[config.mk]
export PLATFORM = asap7
export DESIGN_NAME = ocl_inst_issue_queue
export DESIGN_NICKNAME = d
export VERILOG_FILES = /design/src/rtl/ocl_inst_issue_queue_pkg.sv /design/src/rtl/ocl_inst_issue_queue_credit_counter.sv /design/src/rtl/ocl_inst_issue_queue.sv
export SDC_FILE = /design/constraint.sdc
export NUM_CORES = 1
export LEC_CHECK = 0
export BUFFER_PORTS_ARGS = -buffer_cell BUFx4_ASAP7_75t_R
export CAP_MARGIN = 20
export CORE_UTILIZATION = 62
export CORNER = TC
export DETAILED_ROUTE_END_ITERATION = 7
export PLACE_DENSITY_LB_ADDON = 0.15
export SLEW_MARGIN = 20
export SYNTH_ARGS = -nofsm -noshare
export SYNTH_HDL_FRONTEND = slang
export SYNTH_HIERARCHICAL = 1
export SYNTH_MINIMUM_KEEP_SIZE = 0
export SYNTH_SLANG_ARGS = --single-unit
[constraint.sdc]
# times in ps, capacitances in fF
create_clock -name clk -period 558 [get_ports clk]
set_clock_uncertainty 15 [all_clocks]
set_input_delay 27.9 -clock clk [delete_from_list [all_inputs] [get_ports clk]]
set_output_delay 27.9 -clock clk [all_outputs]
set_load 0.5 [all_outputs]
[src/rtl/ocl_inst_issue_queue_pkg.sv]
// Shared widths and the packed instruction-entry layout for the OCL issue queue.
// Entries are stored and issued as a single packed word.
package ocl_inst_issue_queue_pkg;

   localparam int OPCODE_WIDTH  = 6;
   localparam int INTT_ID_WIDTH = 6;
   localparam int LWE_BIT_WIDTH = 32;
   localparam int GATE_WIDTH    = 3;
   localparam int SUBS_WIDTH    = 4;

   typedef struct packed {
      logic [OPCODE_WIDTH-1:0]  opcode;
      logic [GATE_WIDTH-1:0]    gate;
      logic [INTT_ID_WIDTH-1:0] intt_id;
      logic [LWE_BIT_WIDTH-1:0] init_value;
      logic [SUBS_WIDTH-1:0]    subs_factor;
   } inst_entry_t;

   localparam int INST_ENTRY_WIDTH = $bits(inst_entry_t);

   function automatic inst_entry_t pack_entry(
      input logic [OPCODE_WIDTH-1:0]  opcode,
      input logic [GATE_WIDTH-1:0]    gate,
      input logic [INTT_ID_WIDTH-1:0] intt_id,
      input logic [LWE_BIT_WIDTH-1:0] init_value,
      input logic [SUBS_WIDTH-1:0]    subs_factor
   );
      inst_entry_t e;
      e.opcode      = opcode;
      e.gate        = gate;
      e.intt_id     = intt_id;
      e.init_value  = init_value;
      e.subs_factor = subs_factor;
      return e;
   endfunction

endpackage

[src/rtl/ocl_inst_issue_queue_credit_counter.sv]
// Saturating ROB credit counter: issue consumes a credit, retire returns one.
// A retire arriving with all credits already home is ignored and latched as an underflow.
module issue_credit_counter #(
   parameter int ROB_DEPTH = 8,
   parameter int CRED_W    = $clog2(ROB_DEPTH + 1)
) (
   input  logic              clk,
   input  logic              rst,
   input  logic              dec_i,
   input  logic              inc_i,
   output logic [CRED_W-1:0] credits_o,
   output logic              underflow_o
);

   localparam logic [CRED_W-1:0] CRED_MAX = CRED_W'(ROB_DEPTH);

   logic [CRED_W-1:0] credits_q, credits_d;
   logic              underflow_q, underflow_d;
   logic              at_max, at_zero, inc_ok, dec_ok;

   assign at_max  = (credits_q == CRED_MAX);
   assign at_zero = (credits_q == '0);
   assign inc_ok  = inc_i && !at_max;
   assign dec_ok  = dec_i && !at_zero;

   always_comb begin
      credits_d   = credits_q;
      underflow_d = underflow_q | (inc_i && at_max);
      unique case ({inc_ok, dec_ok})
         2'b10:   credits_d = credits_q + CRED_W'(1);
         2'b01:   credits_d = credits_q - CRED_W'(1);
         default: credits_d = credits_q;
      endcase
   end

   always_ff @(posedge clk) begin
      if (rst) begin
         credits_q   <= CRED_MAX;
         underflow_q <= 1'b0;
      end else begin
         credits_q   <= credits_d;
         underflow_q <= underflow_d;
      end
   end

   assign credits_o   = credits_q;
   assign underflow_o = underflow_q;

endmodule

[src/rtl/ocl_inst_issue_queue.sv]
// Instruction FIFO between the OCL slave and the compute-chain ROB input pipe.
// Issue is gated by ROB credits so the ROB cannot overflow regardless of pipe depth.
module ocl_inst_issue_queue
   import ocl_inst_issue_queue_pkg::*;
#(
   parameter int DEPTH_LOG2 = 3,
   parameter int ROB_DEPTH  = 8,
   parameter int CRED_W     = $clog2(ROB_DEPTH + 1)
) (
   input  logic                     clk,
   input  logic                     rst,
   input  logic                     inst_wr_en,
   input  logic [OPCODE_WIDTH-1:0]  inst_opcode,
   input  logic [GATE_WIDTH-1:0]    inst_gate,
   input  logic [INTT_ID_WIDTH-1:0] inst_iNTT_id,
   input  logic [LWE_BIT_WIDTH-1:0] inst_init_value,
   input  logic [SUBS_WIDTH-1:0]    inst_subs_factor,
   output logic                     inst_full,
   output logic                     inst_empty,
   input  logic                     issue_enable,
   input  logic                     flush,
   input  logic                     rob_retire,
   output logic                     rob_wr_en,
   output logic [OPCODE_WIDTH-1:0]  rob_opcode,
   output logic [GATE_WIDTH-1:0]    rob_gate,
   output logic [INTT_ID_WIDTH-1:0] rob_iNTT_id,
   output logic [LWE_BIT_WIDTH-1:0] rob_init_value,
   output logic [SUBS_WIDTH-1:0]    rob_subs_factor,
   output logic [DEPTH_LOG2:0]      occupancy,
   output logic [CRED_W-1:0]        credits,
   output logic                     err_overflow,
   output logic                     err_underflow
);

   localparam int DEPTH = 1 << DEPTH_LOG2;
   localparam int PTR_W = DEPTH_LOG2 + 1;

   logic [PTR_W-1:0] wr_ptr_q, wr_ptr_d;
   logic [PTR_W-1:0] rd_ptr_q, rd_ptr_d;
   inst_entry_t      mem_q [DEPTH];
   inst_entry_t      wr_entry, head_entry;
   inst_entry_t      payload_q, payload_d;
   logic             rob_wr_en_q, rob_wr_en_d;
   logic             err_overflow_q, err_overflow_d;
   logic             full, empty, push, do_issue;
   logic [CRED_W-1:0] credit_cnt;

   // Extra pointer MSB distinguishes full from empty when the index bits match.
   assign empty = (wr_ptr_q == rd_ptr_q);
   assign full  = (wr_ptr_q[DEPTH_LOG2] != rd_ptr_q[DEPTH_LOG2]) &&
                  (wr_ptr_q[DEPTH_LOG2-1:0] == rd_ptr_q[DEPTH_LOG2-1:0]);

   assign wr_entry   = pack_entry(inst_opcode, inst_gate, inst_iNTT_id,
                                  inst_init_value, inst_subs_factor);
   assign head_entry = mem_q[rd_ptr_q[DEPTH_LOG2-1:0]];

   // Fullness is judged on the registered pointers only; a pop this cycle never frees room.
   assign push     = inst_wr_en && !full && !flush;
   assign do_issue = !empty && (credit_cnt != '0) && issue_enable && !flush;

   always_comb begin
      wr_ptr_d       = wr_ptr_q;
      rd_ptr_d       = rd_ptr_q;
      rob_wr_en_d    = do_issue;
      payload_d      = payload_q;
      err_overflow_d = err_overflow_q | (inst_wr_en && full && !flush);
      if (flush) begin
         wr_ptr_d = '0;
         rd_ptr_d = '0;
      end else begin
         if (push)
            wr_ptr_d = wr_ptr_q + PTR_W'(1);
         if (do_issue)
            rd_ptr_d = rd_ptr_q + PTR_W'(1);
      end
      if (do_issue)
         payload_d = head_entry;
   end

   always_ff @(posedge clk) begin
      if (rst) begin
         wr_ptr_q       <= '0;
         rd_ptr_q       <= '0;
         rob_wr_en_q    <= 1'b0;
         payload_q      <= '0;
         err_overflow_q <= 1'b0;
      end else begin
         wr_ptr_q       <= wr_ptr_d;
         rd_ptr_q       <= rd_ptr_d;
         rob_wr_en_q    <= rob_wr_en_d;
         payload_q      <= payload_d;
         err_overflow_q <= err_overflow_d;
      end
   end

   // Storage needs no reset: the pointers alone decide which entries are valid.
   always_ff @(posedge clk) begin
      if (push)
         mem_q[wr_ptr_q[DEPTH_LOG2-1:0]] <= wr_entry;
   end

   issue_credit_counter #(
      .ROB_DEPTH (ROB_DEPTH),
      .CRED_W    (CRED_W)
   ) u_credit (
      .clk         (clk),
      .rst         (rst),
      .dec_i       (do_issue),
      .inc_i       (rob_retire),
      .credits_o   (credit_cnt),
      .underflow_o (err_underflow)
   );

   assign inst_full       = full;
   assign inst_empty      = empty;
   assign occupancy       = wr_ptr_q - rd_ptr_q;
   assign credits         = credit_cnt;
   assign err_overflow    = err_overflow_q;
   assign rob_wr_en       = rob_wr_en_q;
   assign rob_opcode      = payload_q.opcode;
   assign rob_gate        = payload_q.gate;
   assign rob_iNTT_id     = payload_q.intt_id;
   assign rob_init_value  = payload_q.init_value;
   assign rob_subs_factor = payload_q.subs_factor;

endmodule

[asap7_excerpts/config.mk]
# From asap7/config.mk (excerpt)
# A value set with ?= is a default, which the design's own settings replace.
export DONT_USE_CELLS          = *x1p*_ASAP7* *xp*_ASAP7*
export DONT_USE_CELLS          += SDF* ICG*
export IO_PLACER_H             ?= M4
export IO_PLACER_V             ?= M5
export MIN_ROUTING_LAYER       ?= M2
export MIN_CLK_ROUTING_LAYER   ?= M4
export MAX_ROUTING_LAYER       ?= M7
[asap7_excerpts/tech.lef]
# From asap7/lef/asap7_tech_1x_201209.lef (excerpt)
LAYER M2
  TYPE ROUTING ;
  DIRECTION HORIZONTAL ;
  WIDTH 0.018 ;
  PITCH 0.045 0.036 ;
END M2
LAYER M3
  TYPE ROUTING ;
  DIRECTION VERTICAL ;
  PITCH 0.036 ;
  WIDTH 0.018 ;
END M3
LAYER M4
  TYPE ROUTING ;
  DIRECTION HORIZONTAL ;
  PITCH 0.048 ;
  WIDTH 0.024 ;
END M4
LAYER M5
  TYPE ROUTING ;
  DIRECTION VERTICAL ;
  PITCH 0.048 ;
  WIDTH 0.024 ;
END M5
LAYER M6
  TYPE ROUTING ;
  DIRECTION HORIZONTAL ;
  PITCH 0.064 ;
  WIDTH 0.032 ;
END M6
LAYER M7
  TYPE ROUTING ;
  DIRECTION VERTICAL ;
  PITCH 0.064 ;
  WIDTH 0.032 ;
  TYPE ROUTING ;
  DIRECTION VERTICAL ;
END M7
# From asap7/lef/asap7sc7p5t_28_R_1x_220121a.lef (excerpt)
SITE asap7sc7p5t
  CLASS CORE ;
  SIZE 0.054 BY 0.270 ;
END asap7sc7p5t
[asap7_excerpts/setRC.tcl]
# From asap7/setRC.tcl (excerpt)
# Resistance in kohm and capacitance in fF, per um of wire. Final timing uses extracted values instead.
set_layer_rc -layer M2 -resistance 4.62311E-02 -capacitance 1.84542E-01
set_layer_rc -layer M3 -resistance 3.63251E-02 -capacitance 1.53955E-01
set_layer_rc -layer M4 -resistance 2.03083E-02 -capacitance 1.89434E-01
set_layer_rc -layer M5 -resistance 1.93005E-02 -capacitance 1.71593E-01
set_layer_rc -layer M6 -resistance 1.18619E-02 -capacitance 1.76146E-01
set_layer_rc -layer M7 -resistance 1.25311E-02 -capacitance 1.47030E-01
set_wire_rc -signal -resistance 3.23151E-02 -capacitance 1.73323E-01
set_wire_rc -clock -resistance 5.13971E-02 -capacitance 1.44549E-01
[asap7_excerpts/cells.lib]
/* Excerpt of the cell library that the flow read, with its values unchanged. Cells: for some kinds
   of gate, the type with the most total area after synthesis (run 1). It also covers part of the
   worst setup path after synthesis (run 1). Delay tables are given for some arcs of that path, cut
   to the rows and columns near its slews and loads. Where several tables fit an arc's edges, the
   slowest sets its delay; tables that set no delay on this path are left out. All files have the
   units and conditions of the first. Other cells, attributes and tables are omitted. */
/* asap7/lib/NLDM/asap7sc7p5t_INVBUF_RVT_TT_nldm_220122.lib.gz */
library (asap7sc7p5t_INVBUF_RVT_TT_nldm_211120) {
  delay_model : table_lookup;
  capacitive_load_unit (1,ff);
  leakage_power_unit : "1pW";
  time_unit : "1ps";
  voltage_unit : "1V";
  input_threshold_pct_fall : 50;
  input_threshold_pct_rise : 50;
  nom_temperature : 25;
  nom_voltage : 0.7;
  output_threshold_pct_fall : 50;
  output_threshold_pct_rise : 50;
  slew_lower_threshold_pct_fall : 10;
  slew_lower_threshold_pct_rise : 10;
  slew_upper_threshold_pct_fall : 90;
  slew_upper_threshold_pct_rise : 90;
  operating_conditions (PVT_0P7V_25C) {
    process : 1;
    temperature : 25;
    voltage : 0.7;
  }
  lu_table_template (delay_template_7x7_x1) {
    variable_1 : input_net_transition;
    variable_2 : total_output_net_capacitance;
  }
  cell (BUFx3_ASAP7_75t_R) {
    area : 0.08748;
    pin (Y) {
      direction : output;
      function : "A";
      max_capacitance : 92.16;
      timing () {
        related_pin : "A";
        timing_sense : positive_unate;
        timing_type : combinational;
        cell_fall (delay_template_7x7_x1) {
          index_1 ("5, 10, 20, 40");
          index_2 ("2.88, 5.76, 11.52, 23.04");
          values ( \
            "18.8667, 22.6254, 29.2754, 41.9648", \
            "20.5664, 24.3236, 30.9962, 43.6936", \
            "24.2364, 27.9728, 34.4761, 47.1618", \
            "30.5576, 34.4179, 41.1153, 53.6814" \
          );
        }
      }
    }
    pin (A) {
      direction : input;
      capacitance : 0.62959;
    }
  }
}
/* asap7/lib/NLDM/asap7sc7p5t_OA_RVT_TT_nldm_211120.lib.gz */
library (asap7sc7p5t_OA_RVT_TT_nldm_211120) {
  lu_table_template (delay_template_7x7_x1) {
    variable_1 : input_net_transition;
    variable_2 : total_output_net_capacitance;
  }
  cell (OA211x2_ASAP7_75t_R) {
    area : 0.11664;
    leakage_power () {
      value : 158.446;
    }
    pin (Y) {
      direction : output;
      function : "(A1 * B * C) + (A2 * B * C)";
      max_capacitance : 92.16;
      timing () {
        related_pin : "C";
        timing_sense : positive_unate;
        timing_type : combinational;
        when : "(A1 * A2 * B)";
        cell_fall (delay_template_7x7_x1) {
          index_1 ("10, 20, 40");
          index_2 ("1.44, 2.88");
          values ( \
            "38.6479, 42.7264", \
            "42.104, 46.1781", \
            "49.774, 53.8421" \
          );
        }
      }
    }
    pin (A1) {
      direction : input;
      capacitance : 0.488092;
    }
    pin (A2) {
      direction : input;
      capacitance : 0.516908;
    }
    pin (B) {
      direction : input;
      capacitance : 0.393812;
    }
    pin (C) {
      direction : input;
      capacitance : 0.404454;
    }
  }
}
/* asap7/lib/NLDM/asap7sc7p5t_SEQ_RVT_TT_nldm_220123.lib */
library (asap7sc7p5t_SEQ_RVT_TT_nldm_220123) {
  cell (DFFHQNx1_ASAP7_75t_R) {
    area : 0.2916;
    leakage_power () {
      value : 229.737;
    }
    pin (QN) {
      direction : output;
      function : "IQN";
      max_capacitance : 46.08;
    }
    pin (CLK) {
      direction : input;
      capacitance : 0.474736;
    }
    pin (D) {
      direction : input;
      capacitance : 0.558822;
    }
    ff (IQN,IQNN) {
      clocked_on : "CLK";
      next_state : "!D";
    }
  }
}
/* asap7/lib/NLDM/asap7sc7p5t_SIMPLE_RVT_TT_nldm_211120.lib.gz */
library (asap7sc7p5t_SIMPLE_RVT_TT_nldm_211120) {
  lu_table_template (delay_template_7x7_x1) {
    variable_1 : input_net_transition;
    variable_2 : total_output_net_capacitance;
  }
  cell (AND2x2_ASAP7_75t_R) {
    area : 0.08748;
    pin (Y) {
      direction : output;
      function : "(A * B)";
      max_capacitance : 92.16;
      timing () {
        related_pin : "A";
        timing_sense : positive_unate;
        timing_type : combinational;
        cell_fall (delay_template_7x7_x1) {
          index_1 ("20, 40");
          index_2 ("1.44, 2.88");
          values ( \
            "25.4196, 28.5315", \
            "32.0602, 35.2617" \
          );
        }
      }
    }
    pin (A) {
      direction : input;
      capacitance : 0.483326;
    }
    pin (B) {
      direction : input;
      capacitance : 0.526322;
    }
  }
  cell (OR3x1_ASAP7_75t_R) {
    area : 0.08748;
    leakage_power () {
      value : 98.7865;
    }
    pin (Y) {
      direction : output;
      function : "(A) + (B) + (C)";
      max_capacitance : 46.08;
    }
    pin (A) {
      direction : input;
      capacitance : 0.591509;
    }
    pin (B) {
      direction : input;
      capacitance : 0.553062;
    }
    pin (C) {
      direction : input;
      capacitance : 0.553348;
    }
  }
  cell (OR4x1_ASAP7_75t_R) {
    area : 0.10206;
    pin (Y) {
      direction : output;
      function : "(A) + (B) + (C) + (D)";
      max_capacitance : 46.08;
      timing () {
        related_pin : "B";
        timing_sense : positive_unate;
        timing_type : combinational;
        cell_fall (delay_template_7x7_x1) {
          index_1 ("5, 10, 20");
          index_2 ("0.72, 1.44");
          values ( \
            "34.338, 38.4063", \
            "35.3552, 39.434", \
            "37.5363, 41.6042" \
          );
        }
      }
    }
    pin (A) {
      direction : input;
      capacitance : 0.596175;
    }
    pin (B) {
      direction : input;
      capacitance : 0.551855;
    }
    pin (C) {
      direction : input;
      capacitance : 0.547777;
    }
    pin (D) {
      direction : input;
      capacitance : 0.567232;
    }
  }
}
* Word-level counts from Yosys, hierarchy flattened
Memories as Yosys holds them, arrays and structs flattened. A register that Yosys moved wholly into a read port is not among the register bits. Index checks and enable logic that the tools add are counted. W data, S select, Z words.
Operators by class: $add $sub $neg 5, eq/ne operators 6, mux-type cells 3, bitwise logic cells 2, reductions and logical operators 20
Operators by type and width (number):
- $add A4 B1 Y4 const B | 3
- $logic_and A1 B1 Y1 | 11
- $pmux W4 S2 | 1
- $logic_not A1 Y1 | 5
- $eq A4 B4 Y1 | 1
- $eq A4 B4 Y1 const B | 1
- $logic_not A4 Y1 | 1
- $reduce_bool A4 Y1 | 1
- $sub A4 B1 Y4 const B | 1
- $sub A4 B4 Y4 | 1
- $eq A3 B3 Y1 | 1
- $eq A2 B1 Y1 const B | 1
- $eq A2 B2 Y1 const B | 1
- $mux W1 | 2
- $or A1 B1 Y1 | 2
- $reduce_bool A2 Y1 | 1
- $reduce_or A2 Y1 | 1
- $ne A1 B1 Y1 | 1
Word-level totals: flip-flop bits (word level) 15, RAM bits 408, bits of input ports 57, output and inout bits 64, word-level logic and storage cells 43, memories kept 1
Memories:
- mem_q | depth 8, width 51, read ports 1, clocked after memory_dff 1, write ports 1, RTL line ocl_inst_issue_queue.sv:40 | inst_entry_t mem_q [DEPTH];

* Logic depth before layout (Yosys ltp)
Gate-level depths: netlist (run 1).
depth in word-level cells 8, mapped depth 13, mapped depth without buffers 10

* Modules after synthesis
Netlist (run 1), hierarchy kept.
By module, submodules not included:
- ocl_inst_issue_queue | times used 1, cells an instance 2609, area each 317.465 sq um, seq. area each 136.760 sq um
- issue_credit_counter | times used 1, cells an instance 52, area each 5.832 sq um, seq. area each 1.458 sq um

* Worst setup path after synthesis (run 1)
Ideal clock, no wire load.
path type register -> register, from reg wr_ptr_q[1], to reg u_credit.credits_q[2], in the netlist u_credit/credits_o[2], library setup time 19.3 ps, arrival time 406.6 ps, data required time 523.7 ps, path slack 117.1 ps, stages on the path, launching flop included 12, buffers on the path 3, period minus slack after synthesis 440.9 ps, cells stage by stage DFFHQNx1 -> BUFx2 -> XOR2x2 -> OR4x1 -> BUFx3 -> AND2x2 -> BUFx3 -> OA211x2 -> FAx1 -> OR4x2 -> AND5x1 -> AO21x1
Between the ends: longest elaborated chain between the ends 8, elaborated cells between the ends (all ways) 10, those cells by class eq/ne (3); mux (1); reduce/logical (6)
Ends and longest elaborated chain:
- start, declared | RTL line ocl_inst_issue_queue.sv:38 | logic [PTR_W-1:0] wr_ptr_q, wr_ptr_d;
- start signal, assigned | RTL line ocl_inst_issue_queue.sv:88 | wr_ptr_q <= wr_ptr_d;
- $eq A4 B4 Y1 (*) | RTL line ocl_inst_issue_queue.sv:49 | assign empty = (wr_ptr_q == rd_ptr_q);
- $logic_not A1 Y1 (*) | RTL line ocl_inst_issue_queue.sv:59 | assign do_issue = !empty && (credit_cnt != '0) && issue_enable && !flush;
- $logic_and A1 B1 Y1 (*) (3 in a row) | RTL line ocl_inst_issue_queue.sv:59
- named net do_issue | RTL line ocl_inst_issue_queue.sv:45 | logic full, empty, push, do_issue;
- $logic_and A1 B1 Y1 (*) | RTL line ocl_inst_issue_queue_credit_counter.sv:24 | assign dec_ok = dec_i && !at_zero;
- $eq A2 B1 Y1 or $eq A2 B2 Y1 (tied branches) | RTL line ocl_inst_issue_queue_credit_counter.sv:29 | unique case ({inc_ok, dec_ok})
- $pmux W4 S2 or $reduce_bool A2 Y1 (tied branches)
- end signal, assigned | RTL line ocl_inst_issue_queue_credit_counter.sv:41 | credits_q <= credits_d;
- end, declared | RTL line ocl_inst_issue_queue_credit_counter.sv:17 | logic [CRED_W-1:0] credits_q, credits_d;
The timed path passes the listed nets; every way through them passes the cells marked *. A chain may end at the register's enable or synchronous reset.

* Worst setup path in the final report (run 1)
from reg wr_ptr_q[0], to out inst_full
Between the ends: longest elaborated chain between the ends 2
Ends and longest elaborated chain:
- $eq A3 B3 Y1 | RTL line ocl_inst_issue_queue.sv:51 | (wr_ptr_q[DEPTH_LOG2-1:0] == rd_ptr_q[DEPTH_LOG2-1:0]);
- $logic_and A1 B1 Y1 | RTL line ocl_inst_issue_queue.sv:50 | assign full = (wr_ptr_q[DEPTH_LOG2] != rd_ptr_q[DEPTH_LOG2]) &&
- end, declared | RTL line ocl_inst_issue_queue.sv:18 | output logic inst_full,
Every way passes these cells.

* Use of the excerpt's cells after synthesis (run 1)
Cells by type:
- DFFHQNx1 | number 474, area 138.218 sq um
- OR3x1 | number 313, area 27.381 sq um
- OA211x2 | number 210, area 24.494 sq um
- BUFx3 | number 20, area 1.750 sq um
- AND2x2 | number 5, area 0.437 sq um
- OR4x1 | number 4, area 0.408 sq um
- other types (32) | number 1635, area 130.608 sq um
- total | number 2661, area 323.297 sq um

* Slew, load and delay along the worst setup path after synthesis (run 1)
Ideal clock, no wire load.
Start of the path: path type register -> register, clock arrival at the launching flip-flop 0.0 ps
Arcs:
- DFFHQNx1 | timing arc CLK->QN, edges rise->rise, input slew 0.0 ps, fanout 2, load capacitance 2.36 fF, cell delay 55.1 ps, arrival at the output 55.1 ps
- BUFx2 | timing arc A->Y, edges rise->rise, input slew 32.7 ps, fanout 8, load capacitance 5.03 fF, cell delay 33.5 ps, arrival at the output 88.6 ps
- XOR2x2 | timing arc B->Y, edges rise->fall, input slew 26.2 ps, fanout 2, load capacitance 1.10 fF, cell delay 30.2 ps, arrival at the output 118.9 ps
- OR4x1 | timing arc B->Y, edges fall->fall, input slew 10.8 ps, fanout 1, load capacitance 0.63 fF, cell delay 35.0 ps, arrival at the output 153.9 ps
- BUFx3 | timing arc A->Y, edges fall->fall, input slew 13.4 ps, fanout 10, load capacitance 7.57 fF, cell delay 27.6 ps, arrival at the output 181.5 ps
- AND2x2 | timing arc A->Y, edges fall->fall, input slew 21.4 ps, fanout 2, load capacitance 1.21 fF, cell delay 25.4 ps, arrival at the output 206.9 ps
- BUFx3 | timing arc A->Y, edges fall->fall, input slew 9.4 ps, fanout 9, load capacitance 5.64 fF, cell delay 24.0 ps, arrival at the output 230.9 ps
- OA211x2 | timing arc C->Y, edges fall->fall, input slew 17.2 ps, fanout 1, load capacitance 1.49 fF, cell delay 41.3 ps, arrival at the output 272.2 ps
- FAx1 | timing arc CI->CON, edges fall->rise, input slew 15.8 ps, fanout 6, load capacitance 3.84 fF, cell delay 46.7 ps, arrival at the output 318.8 ps
- OR4x2 | timing arc C->Y, edges rise->rise, input slew 85.7 ps, fanout 1, load capacitance 0.47 fF, cell delay 32.7 ps, arrival at the output 351.6 ps
- AND5x1 | timing arc C->Y, edges rise->rise, input slew 8.7 ps, fanout 1, load capacitance 0.56 fF, cell delay 38.6 ps, arrival at the output 390.2 ps
- AO21x1 | timing arc B->Y, edges rise->rise, input slew 15.4 ps, fanout 1, load capacitance 0.56 fF, cell delay 16.4 ps, arrival at the output 406.6 ps
End of the path: arrival time 406.6 ps, data required time 523.7 ps, path slack 117.1 ps

==> flow_summary.ini, run 1 <==
[status]
status = finished, final reports clean

[die]
die_area_um2 = 617
die_width_um = 24.8
num_io_pins = 121
placeableCoreArea_um2 = 517
initial_core_util_pct = 62.6
die_y_um = 24.8
rows = 84

[cells_and_area]
n_fill_cell = 2720
antennaDiodeCount = 0
area_growth_pct = 9.06
drive_gt1_share_pct = 31.6
final_nets = 2893

[grt]
overflow = 0
grt_usage_pct = 14.5
grt_pass1_wl_um = 11600
grt_max_degree = 160
grt_pass1_vias = 22100

[worst_hold_path]
min_from = inst_iNTT_id[0]
hold_path_class = in2reg
hold-path-cell-count = 5
hold_path_end = mem_q[4][36]$_DFFE_PP_

[critical_path]
crit_required_ps = 515
cp.arrival_ps = 488
rr_worst_depth = 7
crit_path_max_fanout = 159
rr_endpoint = mem_q[3][8]$_DFFE_PP_
r2r_start = wr_ptr_q[0]$_SDFFE_PP0P_
r2r_slack_ps = 95
crit_type = reg2out
cp-start-kind = flop
cp-end-kind = output pin

[routing]
avgViaCountPerCell = 8.14
dr.pass1.iters = 4
wl_um = 7630
wire_per_inst_um = 2.53
vias = 24600
ant_nets = 0
drt_iter0_drc = 549
drc = 0

[cts]
insertion_delay_ps = 101
h-tree-depth = 1
clock_sinks = 474
cts_made_buffers = 26
path_clk_slew_ps = 19
cts_buffer_depth = 3
clock-root-buffer = BUFx8
postCtsResizedCells = 0
cts_hold_buf = 208
cts_setup_buffers = 0
cts_tree = built

[power_and_ir_drop]
p_per_area_mw_per_mm2 = 6210
switchingPower_uw = 512
power_mw = 2.19
p_leak_nw = 354
clkPwrFrac_pct = 35.2
p_int_mw = 1.68
p_sw_share_pct = 23.4
seqPwrFrac_pct = 52.5
pwr-share-comb_pct = 12.3
ir_drop_mv = 2.68

[timing]
rsz0062_at_grt = no
fin_crit_sh_pct = 95.2
finalMaxSlewViolations = 0
max_freq_ghz = 1.88
hold_viol = 0
finalWorstSetupSlack_ps = 27.0
worstMarginPinSlew_ps = 252
setup_violations = 0
slew_headroom_pct = 21.3
fin_crit_ps = 531
fin_tns_setup_ps = 0

[logic_synthesis]
synth-seq-area-share_pct = 42.8
synth_nets = 2721
yosys.area.top_type_share_pct = 42.8
synth_flop_cell = DFFHQNx1
syn-instance-count = 2661
synthTopCellsByArea = DFFHQNx1 43%, OR3x1 8.5%, OA211x2 7.6%
yosysTopAreaCell = DFFHQNx1
async_flop_share_pct = 0
ys_ff_latch = 474
yosysWarningCount = 33
synth_cell_types = 38
ys_top_cells_by_count = 480 x INVx1, 474 x DFFHQNx1, 313 x OR3x1, 210 x OA211x2, 209 x NAND2x1
avgSynthCellArea_um2 = 0.121
synth_area_um2 = 323
synth.most_common_cell = INVx1

[placed_design]
post-place-ws_ps = 112
dp_hpwl_um = 3900
port_buffers = 120
place_congestion = 0.545

[job]
cap_violations = 0
==> flip-flops by register name, summed over array words and instances, names as in the netlist <==
| name | count |
|---|---|
| rob_iNTT_id | 6 |
| rob_gate | 3 |
| u_credit/credits_o | 4 |
| mem_q | 408 |
| err_overflow | 1 |
| rob_subs_factor | 4 |
| rd_ptr_q | 4 |
| rob_init_value | 32 |
| rob_wr_en | 1 |
| wr_ptr_q | 4 |
| rob_opcode | 6 |
| u_credit/underflow_o | 1 |
==> power by group through the flow <==
stage               combinational, mW  clock (mW)  sequential, mW
global placement                0.240           0            1.18
floorplan                       0.201           0            1.18
CTS                             0.266       0.769            1.15
detailed placement              0.243           0            1.19
global route                    0.282       0.796            1.15
finish                          0.269       0.772            1.15
==> through the flow <==
step	cells	area, um2	utilization, %	hold slack (ps)
after floorplan	2661	323	-	10.1
after global placement	2759	325	62.8	46.6
after detailed placement	2759	325	62.8	46.6
after CTS	3014	351	68.0	0.0652
after global routing	3020	353	68.2	0.106
final	3020	353	68.2	1.77
==> how the worst max path moves through the flow <==
| stage | startpoint | endpoint | cells after the start |
|---|---|---|---|
| after floorplan | wr_ptr_q[1]$_SDFFE_PP0P_ | u_credit/credits_o[2]$_SDFFE_PP0P_ | 11 |
| after global placement | u_credit/credits_o[0]$_SDFFE_PP0P_ | u_credit/credits_o[2]$_SDFFE_PP0P_ | 10 |
| after detailed placement | u_credit/credits_o[0]$_SDFFE_PP0P_ | u_credit/credits_o[2]$_SDFFE_PP0P_ | 10 |
| after CTS | wr_ptr_q[0]$_SDFFE_PP0P_ | inst_full | 6 |
| after global routing | wr_ptr_q[0]$_SDFFE_PP0P_ | inst_full | 6 |
| final | wr_ptr_q[0]$_SDFFE_PP0P_ | inst_full | 6 |
==> metal layers <==
layer,vias up,routed length [um],track usage [%]
M1,9206,-,-
M2,13300,2680,35.0
M3,1882,3770,30.5
M4,138,1080,3.02
M5,0,106,1.54
M6,0,0,0.0510
M7,-,0,0.00909
==> layout make-up <==
cell class | count | area [um2] | share of cell area [%]
clock inverters | 3 | 0.583 | 0.165
clock buffers | 44 | 11.0 | 3.11
repair buffers | 373 | 32.9 | 9.32
inverters | 484 | 21.3 | 6.05
well taps | 168 | 4.90 | 1.39
multi-input cells | 1474 | 144 | 40.8
flip-flops and latches | 474 | 138 | 39.2
==> cells in the final DEF (no fill, tap or decap), types with 120 or more instances in the layout <==
cell	Yosys	routed
OA21x2	208	208
NAND2x1	209	209
AND3x1	161	161
BUFx4	0	120
AO21x1	180	180
OR3x1	313	313
DFFHQNx1	474	471
BUFx2	170	216
INVx1	480	478
OA211x2	210	210
==> worst max-delay path: stages, from the launching register on <==
cell      delay, ps
DFFHQNx1         93
XNOR2x1          36
INVx2            13
OR4x1            55
INVx5            24
BUFx10           62
BUFx4            58
==> cells by family (layout without fill, tap and decap cells) <==
| group | after synthesis | count (layout) | synth area share [%] |
|---|---|---|---|
| AOI/OAI and AO/OA | 737 | 737 | 23.9 |
| and+or+nand+nor | 728 | 728 | 20.0 |
| xor gates and xnor gates | 6 | 6 | 0.302 |
| buffers and inverters | 713 | 904 | 12.8 |
| adders and majority gates | 3 | 3 | 0.189 |
| DFF | 474 | 474 | 42.8 |
Note: power is estimated with default switching activity, not from simulation.
==> inputs of run 2 (changes only) <==
CORE_ASPECT_RATIO = 1.1   (was unset)
==> flow_summary.ini, run 2 (synthesis results as in run 1) <==
[critical_path]
cpPeakStageDelay_ps = 83
path_delay_family = buffers and inverters
crit_type = reg2out
cp-end-kind = output pin
worstPathCellList = BUFx3 -> INVx2 -> FAx1 -> FAx1 -> INVx1 -> BUFx4
cp.arrival_ps = 496
crit_top_cell = FAx1
crit_required_ps = 515
crit_path_max_fanout = 52
cp-start-kind = flop
worst-path-buf-inv = 4
slowest_stage = BUFx3

[die]
die_y_um = 25.9
placeableCoreArea_um2 = 516
die_area_um2 = 617
die_width_um = 23.8
rows = 88
initial_core_util_pct = 62.7
num_io_pins = 121

[timing]
finalMaxSlewViolations = 10
fin_crit_ps = 539
hold_viol = 0
worstMarginPinSlew_ps = 326
rsz0062_at_grt = no
slew_headroom_pct = -1.93
fin_crit_sh_pct = 96.7
setup_violations = 0
max_freq_ghz = 1.85
fin_tns_setup_ps = 0
hold-worst-slack_ps = 0.363

[placed_design]
place_congestion = 0.563
detailed_place.area_um2 = 325
port_buffers = 120
dp_hpwl_um = 3900

[cells_and_area]
final_nets = 2876
drive_gt1_share_pct = 31.1
antennaDiodeCount = 0
final_area_um2 = 352
final_cell_mix = 478 x INVx1, 471 x DFFHQNx1, 313 x OR3x1, 210 x OA211x2, 209 x NAND2x1
largest_reg_flops = 408
area_growth_pct = 8.76
final_common_cell = INVx1

[routing]
drt_iter0_drc = 554
drc = 0
wl_um = 7630
vias = 24500
avgViaCountPerCell = 8.15
ant_nets = 0
dr.pass1.iters = 4
wire_per_inst_um = 2.53

[grt]
grt_usage_pct = 14.4
grt_pass1_vias = 21900
grt_max_degree = 143
overflow = 0
grt_pass1_wl_um = 11600

[cts]
cts_made_buffers = 25
cts_tree = built
clock_sinks = 474
clock-root-buffer = BUFx8
cts_buffer_depth = 3
h-tree-depth = 1
insertion_delay_ps = 97
path_clk_slew_ps = 21
cts_setup_buffers = 0

[power_and_ir_drop]
clkPwrFrac_pct = 34.1
switchingPower_uw = 499
p_sw_share_pct = 23.2
pwr-share-comb_pct = 12.4
seqPwrFrac_pct = 53.5
p_leak_nw = 355
p_int_mw = 1.65
ir_drop_mv = 5.97
p_per_area_mw_per_mm2 = 6120

[status]
status = complete, but fails checks
violations = slew limit

[worst_hold_path]
hold_path_class = in2reg

[job]
cap_violations = 0
[run 2: tightest hold or removal path: cells and delay by family]
family                 cells  cell delay (ps)
buffers and inverters      3               65
and+or+nand+nor            1               19
AOI/OAI and AO/OA          1               17
[run 2: power by group through the flow]
stage	Clock (mW)	Sequential, mW	Combinational, mW
floorplan	0	1.18	0.201
global placement	0	1.18	0.240
detailed placement	0	1.19	0.244
CTS	0.730	1.15	0.265
global route	0.758	1.15	0.280
finish	0.732	1.15	0.267
[run 2: cell type report]
cell class                      instances  area [um2]
Fill cell                            2818         164
Multi-Input combinational cell       1474         144
Sequential cell                       474         138
Timing Repair Buffer                  357        32.7
Inverter                              484        21.3
Clock buffer                           41        10.3
Tap cell                              176        5.13
Clock inverter                          3       0.248
[run 2: path summary, 6_finish.rpt]
check	start	to	slack, ps	cells after the start
max	rd_ptr_q[1]$_SDFFE_PP0P_	occupancy[2]	19	6
min	inst_init_value[17]	mem_q[4][21]$_DFFE_PP_	0.4	5
max reg2reg	wr_ptr_q[0]$_SDFFE_PP0P_	mem_q[5][20]$_DFFE_PP_	22	6
min reg2reg	rob_init_value[2]$_SDFFE_PP0P_	rob_init_value[2]$_SDFFE_PP0P_	48	2
[run 2: timing repair]
action                                  4_1_cts  5_1_grt
resized for setup                             0        0
hold buffers                                193        1
endpoints found under the setup margin        0        1
hold endpoints to repair                    422        1
[run 2: stage by stage]
stage / std cells / worst slack, ps / utilization [%] / total power, mW
2_1_floorplan: 2661 / 117 / - / 1.38
5_1_grt: 3009 / 5.14 / 68.2 / 2.19
6_report: 3009 / 18.7 / 68.2 / 2.15
3_5_place_dp: 2766 / 92.5 / 62.9 / 1.43
4_1_cts: 3003 / 11.4 / 67.7 / 2.15
3_3_place_gp: 2766 / 101 / 62.9 / 1.42
[run 2: per-layer routing]
layer | vias up | global-route usage (%) | routed length (um)
M7 | - | 0 | 0
M6 | 0 | 0 | 0
M5 | 0 | 1.72 | 120
M4 | 131 | 2.78 | 1060
M3 | 1938 | 30.4 | 3790
M2 | 13300 | 35.1 | 2650
M1 | 9169 | - | -
